==> src/rtl/sr_drv_pkg.sv <==
// Shared SR command codes, counter width and FSM state type for the SR flip-flop drive controller.
package sr_drv_pkg;

  localparam logic [1:0] SR_HOLD = 2'b00;
  localparam logic [1:0] SR_CLR  = 2'b01;
  localparam logic [1:0] SR_SET  = 2'b10;

  localparam int unsigned CntW = 4;

  typedef enum logic [1:0] {
    StIdle,
    StDrive,
    StGap
  } drv_state_e;

  function automatic logic [1:0] op_code(input logic op);
    return op ? SR_SET : SR_CLR;
  endfunction

endpackage

==> src/rtl/sr_drive_ctrl.sv <==
// Drives set/clear pulses of HOLD_CYC cycles plus GAP_CYC hold cycles into an SR flip-flop.
// Optional macro SR_DRV_SKIP_REDUNDANT_EN: commands matching q_exp are acknowledged without a drive.
module sr_drive_ctrl
  import sr_drv_pkg::*;
#(
  parameter int unsigned HOLD_CYC = 2,
  parameter int unsigned GAP_CYC  = 1
) (
  input  logic       clk,
  input  logic       rst_n,
  input  logic       req_valid,
  input  logic       req_op,
  output logic       req_ready,
  output logic [1:0] sr,
  output logic       q_exp,
  output logic       busy
);

  localparam logic [CntW-1:0] HoldLd = CntW'(HOLD_CYC - 1);
  localparam logic [CntW-1:0] GapLd  = CntW'(GAP_CYC - 1);

  drv_state_e      r_state, w_state_d;
  logic            r_op, w_op_d;
  logic [CntW-1:0] r_cnt, w_cnt_d;
  logic            r_q_exp, w_q_exp_d;
  logic [1:0]      r_sr, w_sr_d;
  logic            r_busy, w_busy_d;
  logic            w_accept, w_skip;

  assign req_ready = (r_state == StIdle);
  assign w_accept  = req_valid & req_ready;

`ifdef SR_DRV_SKIP_REDUNDANT_EN
  assign w_skip = (req_op == r_q_exp);
`else
  assign w_skip = 1'b0;
`endif

  always_comb begin
    w_state_d = r_state;
    w_op_d    = r_op;
    w_cnt_d   = r_cnt;
    w_q_exp_d = r_q_exp;
    unique case (r_state)
      StIdle: begin
        if (w_accept) begin
          w_q_exp_d = req_op;
          if (!w_skip) begin
            w_state_d = StDrive;
            w_op_d    = req_op;
            w_cnt_d   = HoldLd;
          end
        end
      end
      StDrive: begin
        if (r_cnt != '0) begin
          w_cnt_d = r_cnt - 1'b1;
        end else if (GAP_CYC != 0) begin
          w_state_d = StGap;
          w_cnt_d   = GapLd;
        end else begin
          w_state_d = StIdle;
        end
      end
      StGap: begin
        if (r_cnt != '0) begin
          w_cnt_d = r_cnt - 1'b1;
        end else begin
          w_state_d = StIdle;
        end
      end
      default: w_state_d = StIdle;
    endcase
  end

  // Outputs are decoded from the next state so they can be registered without adding latency.
  always_comb begin
    w_sr_d   = (w_state_d == StDrive) ? op_code(w_op_d) : SR_HOLD;
    w_busy_d = (w_state_d != StIdle);
  end

  always_ff @(posedge clk or negedge rst_n) begin
    if (!rst_n) begin
      r_state <= StIdle;
      r_op    <= 1'b0;
      r_cnt   <= '0;
      r_q_exp <= 1'b0;
      r_sr    <= SR_HOLD;
      r_busy  <= 1'b0;
    end else begin
      r_state <= w_state_d;
      r_op    <= w_op_d;
      r_cnt   <= w_cnt_d;
      r_q_exp <= w_q_exp_d;
      r_sr    <= w_sr_d;
      r_busy  <= w_busy_d;
    end
  end

  assign sr    = r_sr;
  assign q_exp = r_q_exp;
  assign busy  = r_busy;

  sr_never_both_a: assert property (@(posedge clk) disable iff (!rst_n) sr != (SR_SET | SR_CLR));

endmodule

==> config.mk <==
export PLATFORM = ihp-sg13g2
export DESIGN_NAME = sr_drive_ctrl
export DESIGN_NICKNAME = d
export VERILOG_FILES = /design/src/rtl/sr_drv_pkg.sv /design/src/rtl/sr_drive_ctrl.sv
export SDC_FILE = /design/constraint.sdc
export NUM_CORES = 1
export LEC_CHECK = 0
export BUFFER_PORTS_ARGS = -buffer_cell sg13g2_buf_2
export CORE_AREA = 18 18 81 84
export DETAILED_ROUTE_END_ITERATION = 7
export DIE_AREA = 0 0 99 102
export SLEW_MARGIN = 15
export SYNTH_ARGS = -nofsm -noshare
export SYNTH_HDL_FRONTEND = slang
export SYNTH_SLANG_ARGS = --single-unit
==> constraint.sdc <==
create_clock -name clk -period 1.3 [get_ports clk]
set_input_delay 0.065 -clock clk [delete_from_list [all_inputs] [get_ports clk]]
set_output_delay 0.065 -clock clk [all_outputs]
set_load 0.03 [all_outputs]
==> impl_metrics.ini, run 1 <==
[sta]
post-route-min-period_ns = 0.858
fin_skew_ns = 0.00368
worst_pin_slew_ns = 0.197
setup_viol = 0
max_slew_margin_pct = 92.1
drv_slew = 0
drv_fanout = 0
grt_setup_unrepaired = false
min_period_over_period_pct = 66.0
whs_ns = 0.0973
layout_setup_ws_ns = 0.442
max_freq_ghz = 1.17
hold_viol_final = 0
fin_setup_tns_ns = 0

[clock_tree]
cts_buffer_depth = 2
clk_latency_ns = 0.16
cts_buffers = 3
clockRootBuffer = buf_2
postCtsSetupBuffers = 0
path_clk_slew_ns = 0.06
post_cts_resized = 0
cts_tree = built
cts_sinks = 11
htreeDepth = 1
cts_hold_buf = 0

[synthesis]
avgSynthCellArea_sq_um = 19.5
ys_seq_area_share_pct = 58.7
syn_nets = 51
synth.ff_latch_count = 11
synth.distinct_cells = 21
synth_ff_type = dfrbpq_1
netlist_area_sq_um = 918
synth.largest_area_cell = dfrbpq_1
yosys.area.top_type_share_pct = 58.7
ys_top_cells_by_count = dfrbpq_1 (11), a21oi_1 (5), mux2_1 (4), nor2_1 (4)
synthCells = 47
yosysWarnings = 1
synth_most_common_cell = dfrbpq_1
synthTopCellsByArea = dfrbpq_1 (59%), mux2_1 (7.9%), a21oi_1 (4.9%), nor2_1 (3.2%), nand2b_1 (3.0%)

[final_layout]
instances_no_fill = 60
nets = 65
syn2layout_area_growth_pct = 12.3
drive_above_1_share_pct = 23.3
final_core_util_pct = 25.7
num_antenna_cells = 0

[power_and_ir_drop]
p_leak_uw = 0.191
combPwrFrac_pct = 31.8
seqPwrFrac_pct = 58.4
switchingPower_uw = 333
internal_power_uw = 833
peakVddDrop_v = 0.00517
swShare_pct = 28.5
p_clk_share_pct = 9.8
power_per_cell_area_nw_per_um2 = 1130

[die]
initial_core_util_pct = 22.9
die_h_um = 102
dieArea_sq_um = 10100
die_x_um = 99
rows = 17
n_tap_cell = 0
boundaryPins = 9
core_area_sq_um = 4010

[detailed_routing]
drt_iter0_drc = 51
metal2Wirelength_um = 663
dr.pass1.iters = 2
wl_metal3_um = 681
highest_layer = Metal4
drt_wl_total_mm = 1.36
vias = 370
antenna_left = 0
wl_per_cell_um = 22.6
viasPerCell = 6.17
wl_metal4_um = 10
drc_errors = 0

[flow_run]
maxCapViolCount = 0

[run_status]
status = finished, final reports clean

[global_routing]
grt.total_usage_pct = 2.29
antenna_found_initial = 0
grt_overflow = 0
grt_pass1_vias = 408
grt_max_degree = 9
grt_first_pass_wirelength_mm = 2.52

[worst_setup_path]
critPathRequiredTime_ns = 1.36
crit_slowest_cell = dfrbpq_1
critPathMaxStageDelay_ns = 0.28
cp-start-kind = flop
worstPathMaxFanout = 8
criticalPathCategory = reg -> reg
arrival_ns = 0.91
path_buf_inv = 0
crit_family = flip-flops
endpoint_kind = flop
crit_path_cell_trace = xnor2_1 -> nor3_2 -> mux2_1

[placement]
gp_congestion = 0.458
dpl.cell_count = 56
dp_hpwl_mm = 1.01
post-place-ws_ns = 0.466
io_buffer_count = 8

[min_path]
hp-class = in -> async
## state kept, by name (all words and copies together), names as in the netlist
name,flops
q_exp,1
sr,2
r_op,1
r_state,2
busy,1
r_cnt,4
## worst register-to-register path, delay by kind of cell (launching register included)
kind,cells,stage delay (ns)
DFF,1,0.28
and+or+nand+nor,1,0.12
muxes,1,0.18
xor gates and xnor gates,1,0.17
## area by class of cell
type | count | area [sq um]
flip-flops and latches | 11 | 539
inverters | 3 | 16.3
repair buffers | 9 | 79.8
clock inverters | 1 | 5.44
fillers | 277 | 2980
clock buffers | 3 | 27.2
multi-input cells | 33 | 363
## cell usage in the layout, fill, tap and decap left out
cell and instances:
a221oi_1 1, inv_1 4, or4_1 1, nand2_2 1, nand2_1 2, buf_2 11, nor2_1 4, nand3b_1 2
nor2_2 1, a21oi_1 5, nor4_1 1, nor3_1 1, nand3_1 1, buf_1 1, dfrbpq_1 11, nand2b_1 3
and2_1 1, xnor2_1 1, nor3_2 1, mux2_1 4, o21ai_1 1, nor2b_1 1, a22oi_1 1
## per-stage QoR
step	total power (uW)	cell area [sq um]
floorplan	949	918
global placement	1060	998
detailed placement	1060	998
CTS	1180	1030
global route	1250	1030
finish	1170	1030
## layer usage
metal | global-route usage, % | vias up
Metal5 | 0 | -
Metal3 | 3.94 | 2
Metal2 | 5.36 | 170
Metal1 | - | 198
Metal4 | 0 | 0
## cells by family (layout without fill, tap and decap cells)
| family | count (synthesis) | count (layout) | share of synthesized area [%] |
|---|---|---|---|
| AOI/OAI and AO/OA | 8 | 8 | 8.69 |
| muxes | 4 | 4 | 7.91 |
| DFF | 11 | 11 | 58.7 |
| xor gates and xnor gates | 1 | 1 | 1.58 |
| buffers and inverters | 3 | 16 | 1.78 |
| and+or+nand+nor | 20 | 20 | 21.3 |
## power by group through the flow
| stage | registers (uW) | logic, uW | clock network [uW] |
|---|---|---|---|
| 2_1_floorplan | 730 | 219 | 0 |
| 3_3_place_gp | 687 | 368 | 0 |
| 3_5_place_dp | 687 | 371 | 0 |
| 4_1_cts | 681 | 375 | 122 |
| 5_1_grt | 691 | 416 | 141 |
| 6_report | 681 | 371 | 114 |
## final timing paths
kind	from	slack, ns	endpoint	cells after the start
worst max register to register	r_state[0]	0.44	r_cnt[2]	3
max in group asynchronous	rst_n	0.94	sr[1]	2
worst min register to register	q_exp	0.32	q_exp	1
worst max-delay path	r_state[0]	0.44	r_cnt[2]	3
min in group clk	req_op	0.10	sr[1]	3
worst min-delay path	rst_n	0.1	r_cnt[3]	1
No activity file was read; power rests on OpenSTA's default activity.
==> run 2: changes to the inputs <==
ABC_AREA = 1   (was default)
clock period = 0.8 ns   (was 1.3 ns; I/O delays follow)
==> impl_metrics.ini, run 2 <==
[run_status]
status = finished, violations left
violations = negative setup slack

[clock_tree]
cts_tree = built
cts_hold_buf = 0
cts_buffers = 3
cts_buffer_depth = 2
clockRootBuffer = buf_2
clk_latency_ns = 0.17
htreeDepth = 1
cts_sinks = 11
path_clk_slew_ns = 0.07

[worst_setup_path]
worstPathMaxFanout = 5
criticalPathCategory = reg -> reg
crit_path_cell_trace = nor2_2 -> nand3_1 -> buf_2 -> nand2_2 -> nand2_2 -> buf_1 -> nand3_1 -> nand2_1
crit_slowest_cell = dfrbpq_2
cp-start-kind = flop
r2r_end = r_cnt[3]
critPathMaxStageDelay_ns = 0.20
crit_family = simple AND/OR/NAND/NOR gates
rrSetupSlack_ns = -0.10
path_buf_inv = 2
endpoint_kind = flop
arrival_ns = 0.97
r2r_cells = 8
critPathRequiredTime_ns = 0.87
timing.rr.start = r_cnt[0]

[die]
rows = 17
n_tap_cell = 0
core_area_sq_um = 4010
dieArea_sq_um = 10100
boundaryPins = 9
die_h_um = 102
initial_core_util_pct = 24.5
die_x_um = 99

[placement]
gp_congestion = 0.451
dpl.cell_count = 90
dp_hpwl_mm = 1.35
place_area_sq_um = 1180
post-place-ws_ns = -0.110
io_buffer_count = 8

[sta]
drv_fanout = 0
worst_pin_slew_ns = 0.161
min_period_over_period_pct = 113
grt_setup_unrepaired = true
setup_viol = 8
max_slew_margin_pct = 93.6
max_freq_ghz = 1.11
layout_setup_ws_ns = -0.102
hold_viol_final = 0
post-route-min-period_ns = 0.902
fin_skew_ns = 0.00738
drv_slew = 0

[synthesis]
netlist_area_sq_um = 983
synth.ff_latch_count = 11
ys_top_cells_by_count = nand2_1 (19), dfrbpq_1 (11), inv_1 (10)
ys_seq_area_share_pct = 54.8
synthTopCellsByArea = dfrbpq_1 (55%), nand2_1 (14%), nor2_1 (5.9%), inv_1 (5.5%), nand3_1 (3.7%)
synth.distinct_cells = 15
yosysWarnings = 1
synth_most_common_cell = nand2_1
avgSynthCellArea_sq_um = 14.7
synth.largest_area_cell = dfrbpq_1
yosys.area.top_type_share_pct = 54.8
synthCells = 67
syn_nets = 71
synth_ff_type = dfrbpq_1

[global_routing]
grt_pass1_vias = 509
grt_busiest_layer = Metal2
grt_max_degree = 9
use_metal4_pct = 0
antenna_found_initial = 0
grt_overflow = 0
grt_first_pass_wirelength_mm = 2.87
gr-usage-metal2_pct = 7.01
grt.metal3_usage_pct = 3.79
grt.total_usage_pct = 2.62

[detailed_routing]
dr.pass1.iters = 4
wl_per_cell_um = 18.0
vias = 506
drt_wl_total_mm = 1.77
antenna_left = 0
drt_iter0_drc = 31
viasPerCell = 5.16
drc_errors = 0

[final_layout]
regMostFlops = r_cnt
largest_reg_flops = 4
num_antenna_cells = 0
drive_above_1_share_pct = 32.7
instances_no_fill = 98
nets = 103
final_common_cell = buf_1
mostFrequentLayoutCells = buf_1 (18), nand2_1 (12), buf_2 (12)
stdcell_area_sq_um = 1280
final_core_util_pct = 32.0
syn2layout_area_growth_pct = 30.6

[min_path]
holdCritStartpoint = req_op
hold_end = q_exp
whs_path_depth = 3
hp-class = in -> reg

[power_and_ir_drop]
internal_power_uw = 1630
p_clk_share_pct = 8.0
p_leak_uw = 0.175
swShare_pct = 35.0
combPwrFrac_pct = 47.4
seqPwrFrac_pct = 44.5
power_per_cell_area_nw_per_um2 = 1960
peakVddDrop_v = 0.00734
switchingPower_uw = 880

[flow_run]
maxCapViolCount = 0
## run 2: changes by cell type in the layout (fill, tap and decap cells not counted), moves of 3 or more
| cell | change |
|---|---|
| nand2_1 | +10 |
| nand2_2 | +8 |
| a21oi_1 | -4 |
| mux2_1 | -4 |
| buf_1 | +17 |
| nand2b_1 | -3 |
| nand3_1 | +3 |
| inv_1 | +5 |
## run 2: logic make-up (layout without fill, tap and decap cells)
family                    Yosys count  in the layout  synth area share, %
AOI/OAI and AO/OA                   5              5                 5.17
xor gates and xnor gates            2              2                 2.95
buffers and inverters              10             41                 5.54
DFF                                11             11                 54.8
and+or+nand+nor                    39             39                 31.5
## run 2: worst register-to-register path: cells and delay by family, from the launching register on
kind	cells	stage delay (ns)
simple gates	6	0.38
buf+inv	2	0.21
flops	1	0.20
## run 2: how the worst max path moves through the flow
stage / cells after the start / to / from / slack [ns]
floorplan: 6 / r_cnt[1] / r_cnt[1] / -0.07
global placement: 7 / r_cnt[1] / r_cnt[1] / -0.06
detailed placement: 8 / r_cnt[2] / r_cnt[1] / -0.11
CTS: 7 / r_cnt[2] / r_cnt[0] / -0.09
global route: 8 / r_cnt[3] / r_cnt[0] / -0.17
finish: 8 / r_cnt[3] / r_cnt[0] / -0.10
## run 2: power groups by stage
stage / sequential (uW) / clock (uW) / combinational (uW)
finish: 1120 / 202 / 1190
global route: 1130 / 233 / 1320
CTS: 1120 / 208 / 1090
detailed placement: 1140 / 0 / 1020
global placement: 1130 / 0 / 1000
floorplan: 1230 / 0 / 565
## run 2: stage by stage
step | hold WS, ns | total power [uW] | setup TNS (ns)
2_1_floorplan | 0.137 | 1790 | -0.286
5_1_grt | 0.0531 | 2690 | -1.22
3_5_place_dp | 0.232 | 2160 | -0.592
6_report | 0.0556 | 2510 | -0.589
4_1_cts | 0.0513 | 2410 | -0.400
3_3_place_gp | 0.227 | 2130 | -0.240
## run 2: timing repair
| action | 4_1_cts | 5_1_grt |
|---|---|---|
| setup endpoints to repair | 8 | 10 |
| resized for setup | 5 | 7 |
| endpoints found under the hold margin | 0 | 0 |
| setup buffers | 1 | 3 |
| pin swaps | 3 | 4 |
## run 2: layout make-up
class                           instances  area (sq um)
Fill cell                             271          2730
Sequential cell                        11           543
Multi-Input combinational cell         46           439
Timing Repair Buffer                   27           212
Inverter                               10          58.1
Clock buffer                            3          27.2
Clock inverter                          1          5.44
## run 2: routing by layer
metal,up-vias,wire (um)
Metal1,278,-
Metal2,217,968
Metal3,11,750
Metal4,0,49
Metal5,-,0
==> run 3: changes to the inputs <==
GPL_ROUTABILITY_DRIVEN = 0   (was default)
clock period = 1.08 ns   (was 0.8 ns; I/O delays follow)
==> impl_metrics.ini, run 3 (synthesized netlist as in run 2, its figures left out) <==
[worst_setup_path]
cp-start-kind = flop
endpoint_kind = flop
critPathMaxStageDelay_ns = 0.23
crit_family = simple AND/OR/NAND/NOR gates
critPathRequiredTime_ns = 1.14
worstPathMaxFanout = 6
rrSetupSlack_ns = 0.11
r2r_end = r_cnt[2]
crit_top_cell = nand2_1
crit_slowest_cell = dfrbpq_1
arrival_ns = 1.03
timing.rr.start = r_cnt[0]
crit_path_cell_trace = nor2_2 -> nand3_1 -> buf_1 -> a21oi_2 -> nand2_2 -> nand2_1 -> nand2_1
criticalPathCategory = reg -> reg
path_buf_inv = 1
r2r_cells = 7

[placement]
io_buffer_count = 8
dp_hpwl_mm = 1.12
post-place-ws_ns = 0.112
dpl.cell_count = 77
place_area_sq_um = 1070

[sta]
layout_setup_ws_ns = 0.112
grt_setup_unrepaired = false
max_freq_ghz = 1.03
fin_setup_tns_ns = 0
drv_slew = 0
post-route-min-period_ns = 0.968
worst_pin_slew_ns = 0.223
max_slew_margin_pct = 91.1
drv_fanout = 0
min_period_over_period_pct = 89.6
hold_viol_final = 0
setup_viol = 0
fin_skew_ns = 0.000985

[final_layout]
stdcell_area_sq_um = 1110
mostFrequentLayoutCells = nand2_1 (18), inv_1 (11), dfrbpq_1 (11), buf_2 (11), nor2_1 (8)
drive_above_1_share_pct = 19.8
nFillCells = 282
regMostFlops = r_cnt
syn2layout_area_growth_pct = 12.5
nets = 86
instances_no_fill = 81
largest_reg_flops = 4
num_antenna_cells = 0
final_common_cell = nand2_1

[power_and_ir_drop]
p_clk_share_pct = 8.9
power_per_cell_area_nw_per_um2 = 1460
swShare_pct = 33.4
combPwrFrac_pct = 39.3
peakVddDrop_v = 0.00752
p_leak_uw = 0.184
seqPwrFrac_pct = 51.8
internal_power_uw = 1070
finalPower_uw = 1610
switchingPower_uw = 540

[min_path]
hp-class = in -> async

[die]
die_x_um = 99
rows = 17
core_area_sq_um = 4010
n_tap_cell = 0
die_h_um = 102
dieArea_sq_um = 10100
boundaryPins = 9
initial_core_util_pct = 24.5

[clock_tree]
path_clk_slew_ns = 0.06
postCtsSetupBuffers = 0
clockRootBuffer = buf_2
htreeDepth = 1
cts_tree = built
cts_sinks = 11
cts_buffer_depth = 2
cts_buffers = 3
clk_latency_ns = 0.17

[detailed_routing]
dr.pass1.iters = 4
drt_wl_total_mm = 1.36
antenna_left = 0
drc_errors = 0
vias = 414
wl_per_cell_um = 16.7
viasPerCell = 5.11
drt_iter0_drc = 10

[global_routing]
antenna_found_initial = 0
grt_pass1_vias = 409
grt_overflow = 0
grt.total_usage_pct = 2.05
grt_max_degree = 9
grt_first_pass_wirelength_mm = 2.20

[run_status]
status = finished, final reports clean

[flow_run]
maxCapViolCount = 0
run 3: changes by cell type in the layout (fill, tap and decap cells not counted), moves of 2 or more:
cell / before / now
nand2_1: 12 / 18
nand2_2: 9 / 3
nor2_2: 3 / 1
dfrbpq_2: 2 / 0
nor2_1: 6 / 8
inv_2: 2 / 0
dfrbpq_1: 9 / 11
inv_1: 9 / 11
buf_1: 18 / 2
run 3: per-stage QoR:
stage	utilization, %	hold slack [ns]
detailed placement	26.7	0.250
global placement	26.7	0.236
CTS	27.5	0.0657
global route	27.6	0.0568
floorplan	-	0.151
finish	27.6	0.0681
run 3: cell type report:
class / instances / area, sq um / share of cell area, %
Clock inverter: 1 / 5.44 / 0.492
Inverter: 10 / 54.4 / 4.92
Multi-Input combinational cell: 46 / 394 / 35.6
Sequential cell: 11 / 539 / 48.7
Clock buffer: 3 / 27.2 / 2.46
Timing Repair Buffer: 10 / 87.1 / 7.87
run 3: how the worst max path moves through the flow:
stage | startpoint | cells past startpoint | to
after floorplan | r_state[0] | 6 | sr[1]
after global placement | r_cnt[0] | 8 | r_cnt[2]
after detailed placement | r_cnt[0] | 7 | r_cnt[2]
after CTS | r_cnt[0] | 8 | r_cnt[2]
after global routing | r_cnt[0] | 7 | r_cnt[2]
final | r_cnt[0] | 7 | r_cnt[2]
run 3: power by group through the flow:
| stage | clock network [uW] | registers [uW] | logic (uW) |
|---|---|---|---|
| floorplan | 0 | 903 | 405 |
| global placement | 0 | 846 | 624 |
| detailed placement | 0 | 848 | 633 |
| CTS | 149 | 837 | 635 |
| global route | 170 | 848 | 709 |
| finish | 144 | 835 | 634 |
run 3: worst register-to-register path, stage by stage (launching register included):
cell,delay (ns)
dfrbpq_1,0.23
nor2_2,0.10
nand3_1,0.08
buf_1,0.13
a21oi_2,0.13
nand2_2,0.10
nand2_1,0.05
nand2_1,0.05
run 3: repair_timing:
item / 4_1_cts / 5_1_grt
gates resized for setup: 0 / 1
hold buffers: 0 / 0
endpoints found under the setup margin: 0 / 1
run 3: per-layer routing:
layer	vias up	wire, um	track usage, %
Metal5	-	0	0
Metal4	0	5	0
Metal3	2	611	3.31
Metal2	173	739	5.08
Metal1	239	-	-
